==> src/rtl/burst_sched_ctrl.sv <==
// burst_sched_ctrl: steps the burst divider through a table of burst profiles.
// Define BURST_SCHED_READBACK_EN to add the cfg_rdata and burst_cnt outputs.
module burst_sched_ctrl #(
   parameter int NUM_SLOTS    = 4,
   parameter int DIV_WIDTH    = 10,
   parameter int REP_WIDTH    = 4,
   parameter int PHASE2_WIDTH = 10,
   parameter int CNT_WIDTH    = 8,
   parameter int SETTLE       = 3
) (
   input  logic                         clk,
   input  logic                         reset,
   input  logic                         cfg_we,
   input  logic [$clog2(NUM_SLOTS)-1:0] cfg_addr,
   input  logic [DIV_WIDTH-1:0]         cfg_m1,
   input  logic [PHASE2_WIDTH-1:0]      cfg_m2,
   input  logic [REP_WIDTH-1:0]         cfg_rep,
   input  logic [CNT_WIDTH-1:0]         cfg_bursts,
   input  logic                         start,
   input  logic                         stop,
   input  logic                         loop_en,
   input  logic [$clog2(NUM_SLOTS)-1:0] last_slot,
   input  logic                         phase_status,
   output logic                         div_enable,
   output logic [DIV_WIDTH-1:0]         m1_value,
   output logic [PHASE2_WIDTH-1:0]      m2_value,
   output logic [REP_WIDTH-1:0]         m1_repeat_limit,
   output logic                         busy,
   output logic [$clog2(NUM_SLOTS)-1:0] cur_slot,
   output logic                         done
`ifdef BURST_SCHED_READBACK_EN
   ,
   output logic [DIV_WIDTH+PHASE2_WIDTH+REP_WIDTH+CNT_WIDTH-1:0] cfg_rdata,
   output logic [CNT_WIDTH-1:0]         burst_cnt
`endif
);

   localparam int AW = $clog2(NUM_SLOTS);
   localparam int SW = (SETTLE > 1) ? $clog2(SETTLE) : 1;

   typedef enum logic [1:0] {IDLE, LOAD, RUN} state_t;

   state_t st, st_nxt;

   logic [DIV_WIDTH-1:0]    tbl_m1  [NUM_SLOTS];
   logic [PHASE2_WIDTH-1:0] tbl_m2  [NUM_SLOTS];
   logic [REP_WIDTH-1:0]    tbl_rep [NUM_SLOTS];
   logic [CNT_WIDTH-1:0]    tbl_b   [NUM_SLOTS];

   logic [AW-1:0]        slot_nxt;
   logic [SW-1:0]        settle;
   logic [CNT_WIDTH-1:0] bcnt, bcnt_inc;
   logic                 phase_prev, rise, adv, wrap, done_nxt, load_in;

   always_ff @(posedge clk or posedge reset) begin
      if (reset) begin
         for (int i = 0; i < NUM_SLOTS; i++) begin
            tbl_m1[i]  <= '0;
            tbl_m2[i]  <= '0;
            tbl_rep[i] <= '0;
            tbl_b[i]   <= '0;
         end
      end else if (cfg_we) begin
         tbl_m1[cfg_addr]  <= cfg_m1;
         tbl_m2[cfg_addr]  <= cfg_m2;
         tbl_rep[cfg_addr] <= cfg_rep;
         tbl_b[cfg_addr]   <= cfg_bursts;
      end
   end

   // Burst completion is the rising edge of the divider's silent phase.
   always_comb begin
      st_nxt   = st;
      slot_nxt = cur_slot;
      done_nxt = 1'b0;
      bcnt_inc = bcnt + 1'b1;
      rise     = phase_status & ~phase_prev;
      wrap     = (cur_slot == last_slot);
      adv      = (st == RUN) && rise && (tbl_b[cur_slot] != '0)
                 && (bcnt_inc == tbl_b[cur_slot]);
      unique case (st)
         IDLE: begin
            if (start) begin
               st_nxt   = LOAD;
               slot_nxt = '0;
            end
         end
         LOAD: begin
            if (settle == SW'(SETTLE - 1)) st_nxt = RUN;
         end
         RUN: begin
            if (adv) begin
               if (!wrap) begin
                  st_nxt   = LOAD;
                  slot_nxt = cur_slot + 1'b1;
               end else if (loop_en) begin
                  st_nxt   = LOAD;
                  slot_nxt = '0;
               end else begin
                  st_nxt   = IDLE;
                  done_nxt = 1'b1;
               end
            end
         end
         default: st_nxt = IDLE;
      endcase
      if (stop) begin
         st_nxt   = IDLE;
         slot_nxt = cur_slot;
         done_nxt = 1'b0;
      end
      load_in = (st_nxt == LOAD) && (st != LOAD);
   end

   always_ff @(posedge clk or posedge reset) begin
      if (reset) begin
         st              <= IDLE;
         cur_slot        <= '0;
         settle          <= '0;
         bcnt            <= '0;
         phase_prev      <= 1'b0;
         done            <= 1'b0;
         m1_value        <= '0;
         m2_value        <= '0;
         m1_repeat_limit <= '0;
      end else begin
         st         <= st_nxt;
         cur_slot   <= slot_nxt;
         done       <= done_nxt;
         phase_prev <= phase_status;
         if (load_in) begin
            settle          <= '0;
            bcnt            <= '0;
            m1_value        <= tbl_m1[slot_nxt];
            m2_value        <= tbl_m2[slot_nxt];
            m1_repeat_limit <= tbl_rep[slot_nxt];
         end else begin
            if (st == LOAD) settle <= settle + 1'b1;
            if (st == RUN && rise) bcnt <= bcnt_inc;
         end
      end
   end

   assign div_enable = (st == RUN);
   assign busy       = (st != IDLE);

`ifdef BURST_SCHED_READBACK_EN
   always_ff @(posedge clk or posedge reset) begin
      if (reset) cfg_rdata <= '0;
      else cfg_rdata <= {tbl_b[cfg_addr], tbl_m2[cfg_addr],
                         tbl_rep[cfg_addr], tbl_m1[cfg_addr]};
   end

   assign burst_cnt = bcnt;
`endif

endmodule

==> config.mk <==
export PLATFORM = asap7
export DESIGN_NAME = burst_sched_ctrl
export DESIGN_NICKNAME = d
export VERILOG_FILES = /design/src/rtl/burst_sched_ctrl.sv
export SDC_FILE = /design/constraint.sdc
export NUM_CORES = 1
export LEC_CHECK = 0
export ABC_AREA = 0
export BUFFER_PORTS_ARGS = -buffer_cell BUFx2_ASAP7_75t_R
export CAP_MARGIN = 5
export CELL_PAD_IN_SITES_DETAIL_PLACEMENT = 0
export CELL_PAD_IN_SITES_GLOBAL_PLACEMENT = 1
export CORE_UTILIZATION = 45
export CORNER = TC
export CTS_CLUSTER_SIZE = 14
export DETAILED_ROUTE_END_ITERATION = 8
export GPL_TIMING_DRIVEN = 1
export PLACE_DENSITY = 0.74
export SLEW_MARGIN = 20
export SYNTH_ARGS = -nofsm -noshare
export SYNTH_HDL_FRONTEND = slang
export SYNTH_SLANG_ARGS = --single-unit
==> constraint.sdc <==
# times in ps, capacitances in fF
create_clock -name clk -period 710 [get_ports clk]
set_clock_uncertainty 15 [all_clocks]
set_input_delay 142 -clock clk [delete_from_list [all_inputs] [get_ports clk]]
set_output_delay 142 -clock clk [all_outputs]
set_load 2 [all_outputs]
**Yosys cells after proc, flatten, opt, wreduce, memory -nomap -nowiden**

Index checks and enable logic that the tools add are counted.

- Logic and storage cells: 98
- Input bits: 43
- Register bits: 168

- Add/subtract/negate cells: 3
- Reduce and logical (&&, ||, !) cells: 10
- Eq/ne operators: 7
- Bitwise logic cells: 5
- $lt $le $gt $ge: 4
- Muxes and demuxes: 44

Operator list:

| cell | number |
|---|---|
| $bwmux 40 | 2 |
| $mux 10 | 5 |
| $bmux 10 s2 | 2 |
| $mux 8 | 5 |
| $bwmux 32 | 1 |
| $mux 2 | 11 |
| $demux 10 s2 | 1 |
| $bmux 8 s2 | 1 |
| $bwmux 16 | 1 |
| $demux 8 s2 | 1 |
| $mux 4 | 3 |
| $ge 3x3->1 const B | 3 |
| $not 2->3 | 3 |
| $add 8x1->8 const B | 1 |
| $bmux 4 s2 | 1 |
| $demux 4 s2 | 1 |
| $eq 8x8->1 | 1 |
| $reduce_bool 8->1 | 1 |
| $mux 1 | 7 |
| $pmux 2 s3 | 1 |
| $reduce_bool 2->1 | 3 |
| $logic_and 1x1->1 | 5 |
| $add 2x1->2 const B | 2 |
| $eq 2x1->1 const B | 2 |
| other kinds (8) | 9 |

**Depth between registers and ports, before layout**

- Depth in word-level cells: 14
- Gate-level depth with buffers: 14

**Worst setup path before layout**

No wires, ideal clock.

- Kind: register to register
- Start: reg bcnt[4]
- End: reg m1_repeat_limit[0]
- Data required time: 674.2 ps
- Library setup time: 20.8 ps
- Path slack: 229.9 ps
- Data arrival time: 444.3 ps
- Buffers on the path: 2
- Clock period less this slack: 480.1 ps
- Stages on the path, launching flop included: 12
- Cell sequence: DFFASRHQNx1 -> OR5x1 -> OR2x2 -> XOR2x2 -> XNOR2x1 -> AND3x1 -> AND3x4 -> AOI21x1 -> BUFx3 -> BUFx3 -> AOI22x1 -> OA222x2

- Cells in the longest elaborated chain, start to end: 10

RTL lines:

| element | line | text |
|---|---|---|
| start, declared | 52 | `logic [CNT_WIDTH-1:0] bcnt, bcnt_inc;` |
| start signal, assigned | 139 | `if (st == RUN && rise) bcnt <= bcnt_inc;` |
| $add 8x1->8 * | 76 | `bcnt_inc = bcnt + 1'b1;` |
| $eq 8x8->1 * | 80 | `&& (bcnt_inc == tbl_b[cur_slot]);` |
| $logic_and 1x1->1 * | 80 |  |
| $mux 2 | 92 | `if (adv) begin` |
| $pmux 2 s2 | 81 | `unique case (st)` |
| $mux 2 | 107 | `if (stop) begin` |
| $not 2->3 (implied by the code) | 136 | `m1_repeat_limit <= tbl_rep[slot_nxt];` |
| $bmux 4 s2 | 136 |  |
| $mux 4 (implied by the code) (2 in a row) | 136 |  |
| end signal, assigned | 136 |  |
| end, declared | 27 | `output logic [REP_WIDTH-1:0] m1_repeat_limit,` |

Every way passes the cells marked *; elsewhere a longest branch is shown, timed or not. The select of a mux whose other input is x is not followed.
A chain may end at the register's enable or synchronous reset.

**Worst setup path after layout**

- Start: reg cur_slot[1]
- End: reg m2_value[6]

- Cells in the longest elaborated chain, start to end: 14

RTL lines:

| element | line | text |
|---|---|---|
| start, declared | 29 | `output logic [$clog2(NUM_SLOTS)-1:0] cur_slot,` |
| start signal, assigned | 128 | `cur_slot <= slot_nxt;` |
| $not 2->3 (implied by the code) | 79, 80 |  |
| $bmux 8 s2 | 79, 80 |  |
| $mux 8 (implied by the code) (2 in a row) | 79, 80 |  |
| $reduce_bool 8->1 | 79 | `adv = (st == RUN) && rise && (tbl_b[cur_slot] != '0)` |
| $logic_and 1x1->1 | 79 |  |
| $logic_and 1x1->1 | 80 |  |
| $mux 2 | 92 |  |
| $pmux 2 s2 | 81 |  |
| $mux 2 | 107 |  |
| $not 2->3 (implied by the code) | 135 | `m2_value <= tbl_m2[slot_nxt];` |
| $bmux 10 s2 | 135 |  |
| $mux 10 (implied by the code) (2 in a row) | 135 |  |
| end signal, assigned | 135 |  |
| end, declared | 26 | `output logic [PHASE2_WIDTH-1:0] m2_value,` |

Several ways; a longest one is shown, not always the timed one. The select of a mux whose other input is x is not followed.

==> reports/results.ini <==
[synthesis]
synth_compound_area_share_pct=24.2
netlist_instances=810
syn_area_um2=129
ys.flop_type=DFFASRHQNx1
synth_fa_ha_area_share_pct=0
synth_xor_area_share_pct=1.76
avgSynthCellArea_um2=0.159
ys_warn_count=1
synth_comb_area_leader=compound AO/OA/AOI/OAI gates
async_flop_share_pct=100
synth_cell_type_count=39
synth.ff_latch_count=168
yosysSeqAreaShare_pct=49.5
synth-simple-area-share_pct=18.6

[die]
io_pins=72
die_y_um=18.9
core_area_um2=282
start_util_pct=45.6
die_x_um=18.9
std_cell_rows=62
die_area_um2=357

[grt]
grt.busiest_layer=M2
grt_pass1_vias=7452
grt_start_max_net_pins=90
grt_overflow=0
grt_use_total_pct=8.65
use_m3_pct=16.2
grt_pass1_wl_mm=3.98
grt.m4_usage_pct=2.32
m2_usage_pct=22.2

[clock_tree]
cts_root_buffer=BUFx4
cts_sinks=168
cts_buffers=17
post-cts-setup-buffer-count=0
clkTransAtPathRegs_ps=17
clk_latency_ps=87
clock_path_buffers=2
tritoncts=done
hold_buffers=0
h-tree-depth=4
cts_resized=0

[timing]
finalSetupViolations=0
finalCritPeriodShare_pct=82.5
fmax_mhz=1710
tightest_slew_ps=243
period_minus_slack_ps=586
hold_violations=0
relSlewSlack_pct=24.1
grt_setup_unrepaired=false
slew_violations=0
finalSetupTns_ps=0

[drt]
firstDrtPassIters=4
drcViolationCount=0
routed-wl-m4_um=191
drtAntennaViolNets=0
wire_per_inst_um=2.16
drt-initial-drc-count=214
wl_m3_mm=1.19
m2Wirelength_mm=1.07
post_drt_via_cell_ratio=7.28
routed_wl_mm=2.50
vias=8403

[worst_setup_path]
crit_slowest_cell=AO221x2
crit_path_cell_trace=BUFx3 -> INVx1 -> OA211x2 -> OR4x1 -> OR4x1 -> AND3x1 -> AND3x4 -> AO221x2 -> BUFx3 -> AOI22x1 -> OA222x2
worstSetupPathType=register to register
worstSetupEndpointType=register
path_max_fanout=21
cp-start-kind=register
critPathMaxStageDelay_ps=86
crit_arrival_ps=637
r2r-start=cur_slot[1]
rrSetupSlack_ps=124
cp_data_required_time_ps=761
reg2reg_depth=11
r2r-end=m2_value[6]

[cells_and_area]
layout_common_cells=168 x DFFASRHQNx1, 168 x TIEHIx1, 150 x NAND2x1
n_antenna_cell=0
fin_nets=1061
finish.instance_area_um2=147
syn2layout_area_growth_pct=13.9
post-route-util_pct=51.9
drive_gt1_share_pct=35.9
fill_cells=1493

[power]
power.static_leakage_nw=99.2
power.density_nw_per_um2=5530
vdd_drop_max_uv=1990

[placement]
numPortBuffers=71
gp_congestion=0.554
place_area_um2=141
hpwlAfterDp_mm=1.55

[outcome]
status=finished, final reports clean

[min_path]
hold_start=phase_status
hold_path_end=phase_prev
hold_path.class=primary input to register
whs_path_depth=1

[run]
cap_viol_max_count=0

==> critical path, delay by kind of cell (launching register included) <==
kind            cells  cell delay [ps]
compound gates      4              206
simple gates        4              144
buf+inv             3              133
flops               1               56
==> power by group <==
group / internal (mW) / switching [mW]
combinational: 0.107 / 0.0988
sequential: 0.322 / 0.0367
clock: 0.132 / 0.113
==> sequential cells by signal, summed over array words and instances, names as in the netlist <==
name and flops:
tbl_rep 16, phase_prev 1, st 2, done 1
cur_slot 2, tbl_b 32, bcnt 8, tbl_m1 40
m2_value 10, m1_repeat_limit 4, m1_value 10, tbl_m2 40
settle 2
==> synthesized netlist by cell type (4+ instances only) <==
cell type    instances  area share (%)
OR2x2                4            0.27
NAND2x1            150              10
AO211x2              4            0.73
OAI21x1              7            0.63
OA21x2             131              10
AND3x1              11            0.75
NOR2x1               7            0.48
BUFx2               43             2.4
OA211x2             17             1.5
INVx1               51             1.7
XNOR2x2              7            0.87
AO21x1               7            0.48
OR4x1                8            0.63
XOR2x2               6            0.75
AOI22x1             49             5.6
AND2x2              57             3.9
OR3x1               15             1.0
OA222x2             24             3.3
BUFx3               11            0.75
DFFASRHQNx1        168              50
==> per-layer routing <==
layer  vias up  part of all wire, %
M7           -                    0
M2        4870                   43
M3         435                   48
M5           0                  2.0
M1        3041                    -
M6           0                    0
M4          57                  7.7
==> cell type report <==
type / instances / area (um2) / area share (%)
Tie cell: 168 / 7.35 / 5.02
Inverter: 52 / 2.36 / 1.61
Clock buffer: 22 / 4.30 / 2.94
Clock inverter: 10 / 1.41 / 0.965
Sequential cell: 168 / 63.7 / 43.5
Timing Repair Buffer: 82 / 6.55 / 4.47
Tap cell: 124 / 3.62 / 2.47
Multi-Input combinational cell: 529 / 57.2 / 39.1
==> worst max-delay path by stage <==
stage | to | from | cells after the start | slack [ps]
after floorplan | bcnt[0] | reset | 1 | 95
after global placement | m2_value[6] | cur_slot[1] | 11 | 132
after global routing | m2_value[8] | cur_slot[1] | 11 | 107
final | m2_value[6] | cur_slot[1] | 11 | 124
after detailed placement | m2_value[8] | cur_slot[1] | 11 | 127
after CTS | m2_value[8] | cur_slot[1] | 11 | 125
==> through the flow <==
| step | cells | hold slack, ps | setup WS (ps) | power, mW |
|---|---|---|---|---|
| floorplan | 977 | 53.3 | 95.4 | 0.530 |
| global placement | 1123 | 54.5 | 132 | 0.571 |
| detailed placement | 1123 | 54.5 | 127 | 0.571 |
| CTS | 1155 | 42.8 | 125 | 0.816 |
| global route | 1155 | 40.4 | 107 | 0.838 |
| finish | 1155 | 46.7 | 124 | 0.811 |
==> cell families after synthesis <==
family / Yosys count
compound gates: 252
buf+inv: 112
other cells: 1
flops: 168
xor+xnor: 14
simple gates: 263
Note: power is estimated with default switching activity, not from simulation.
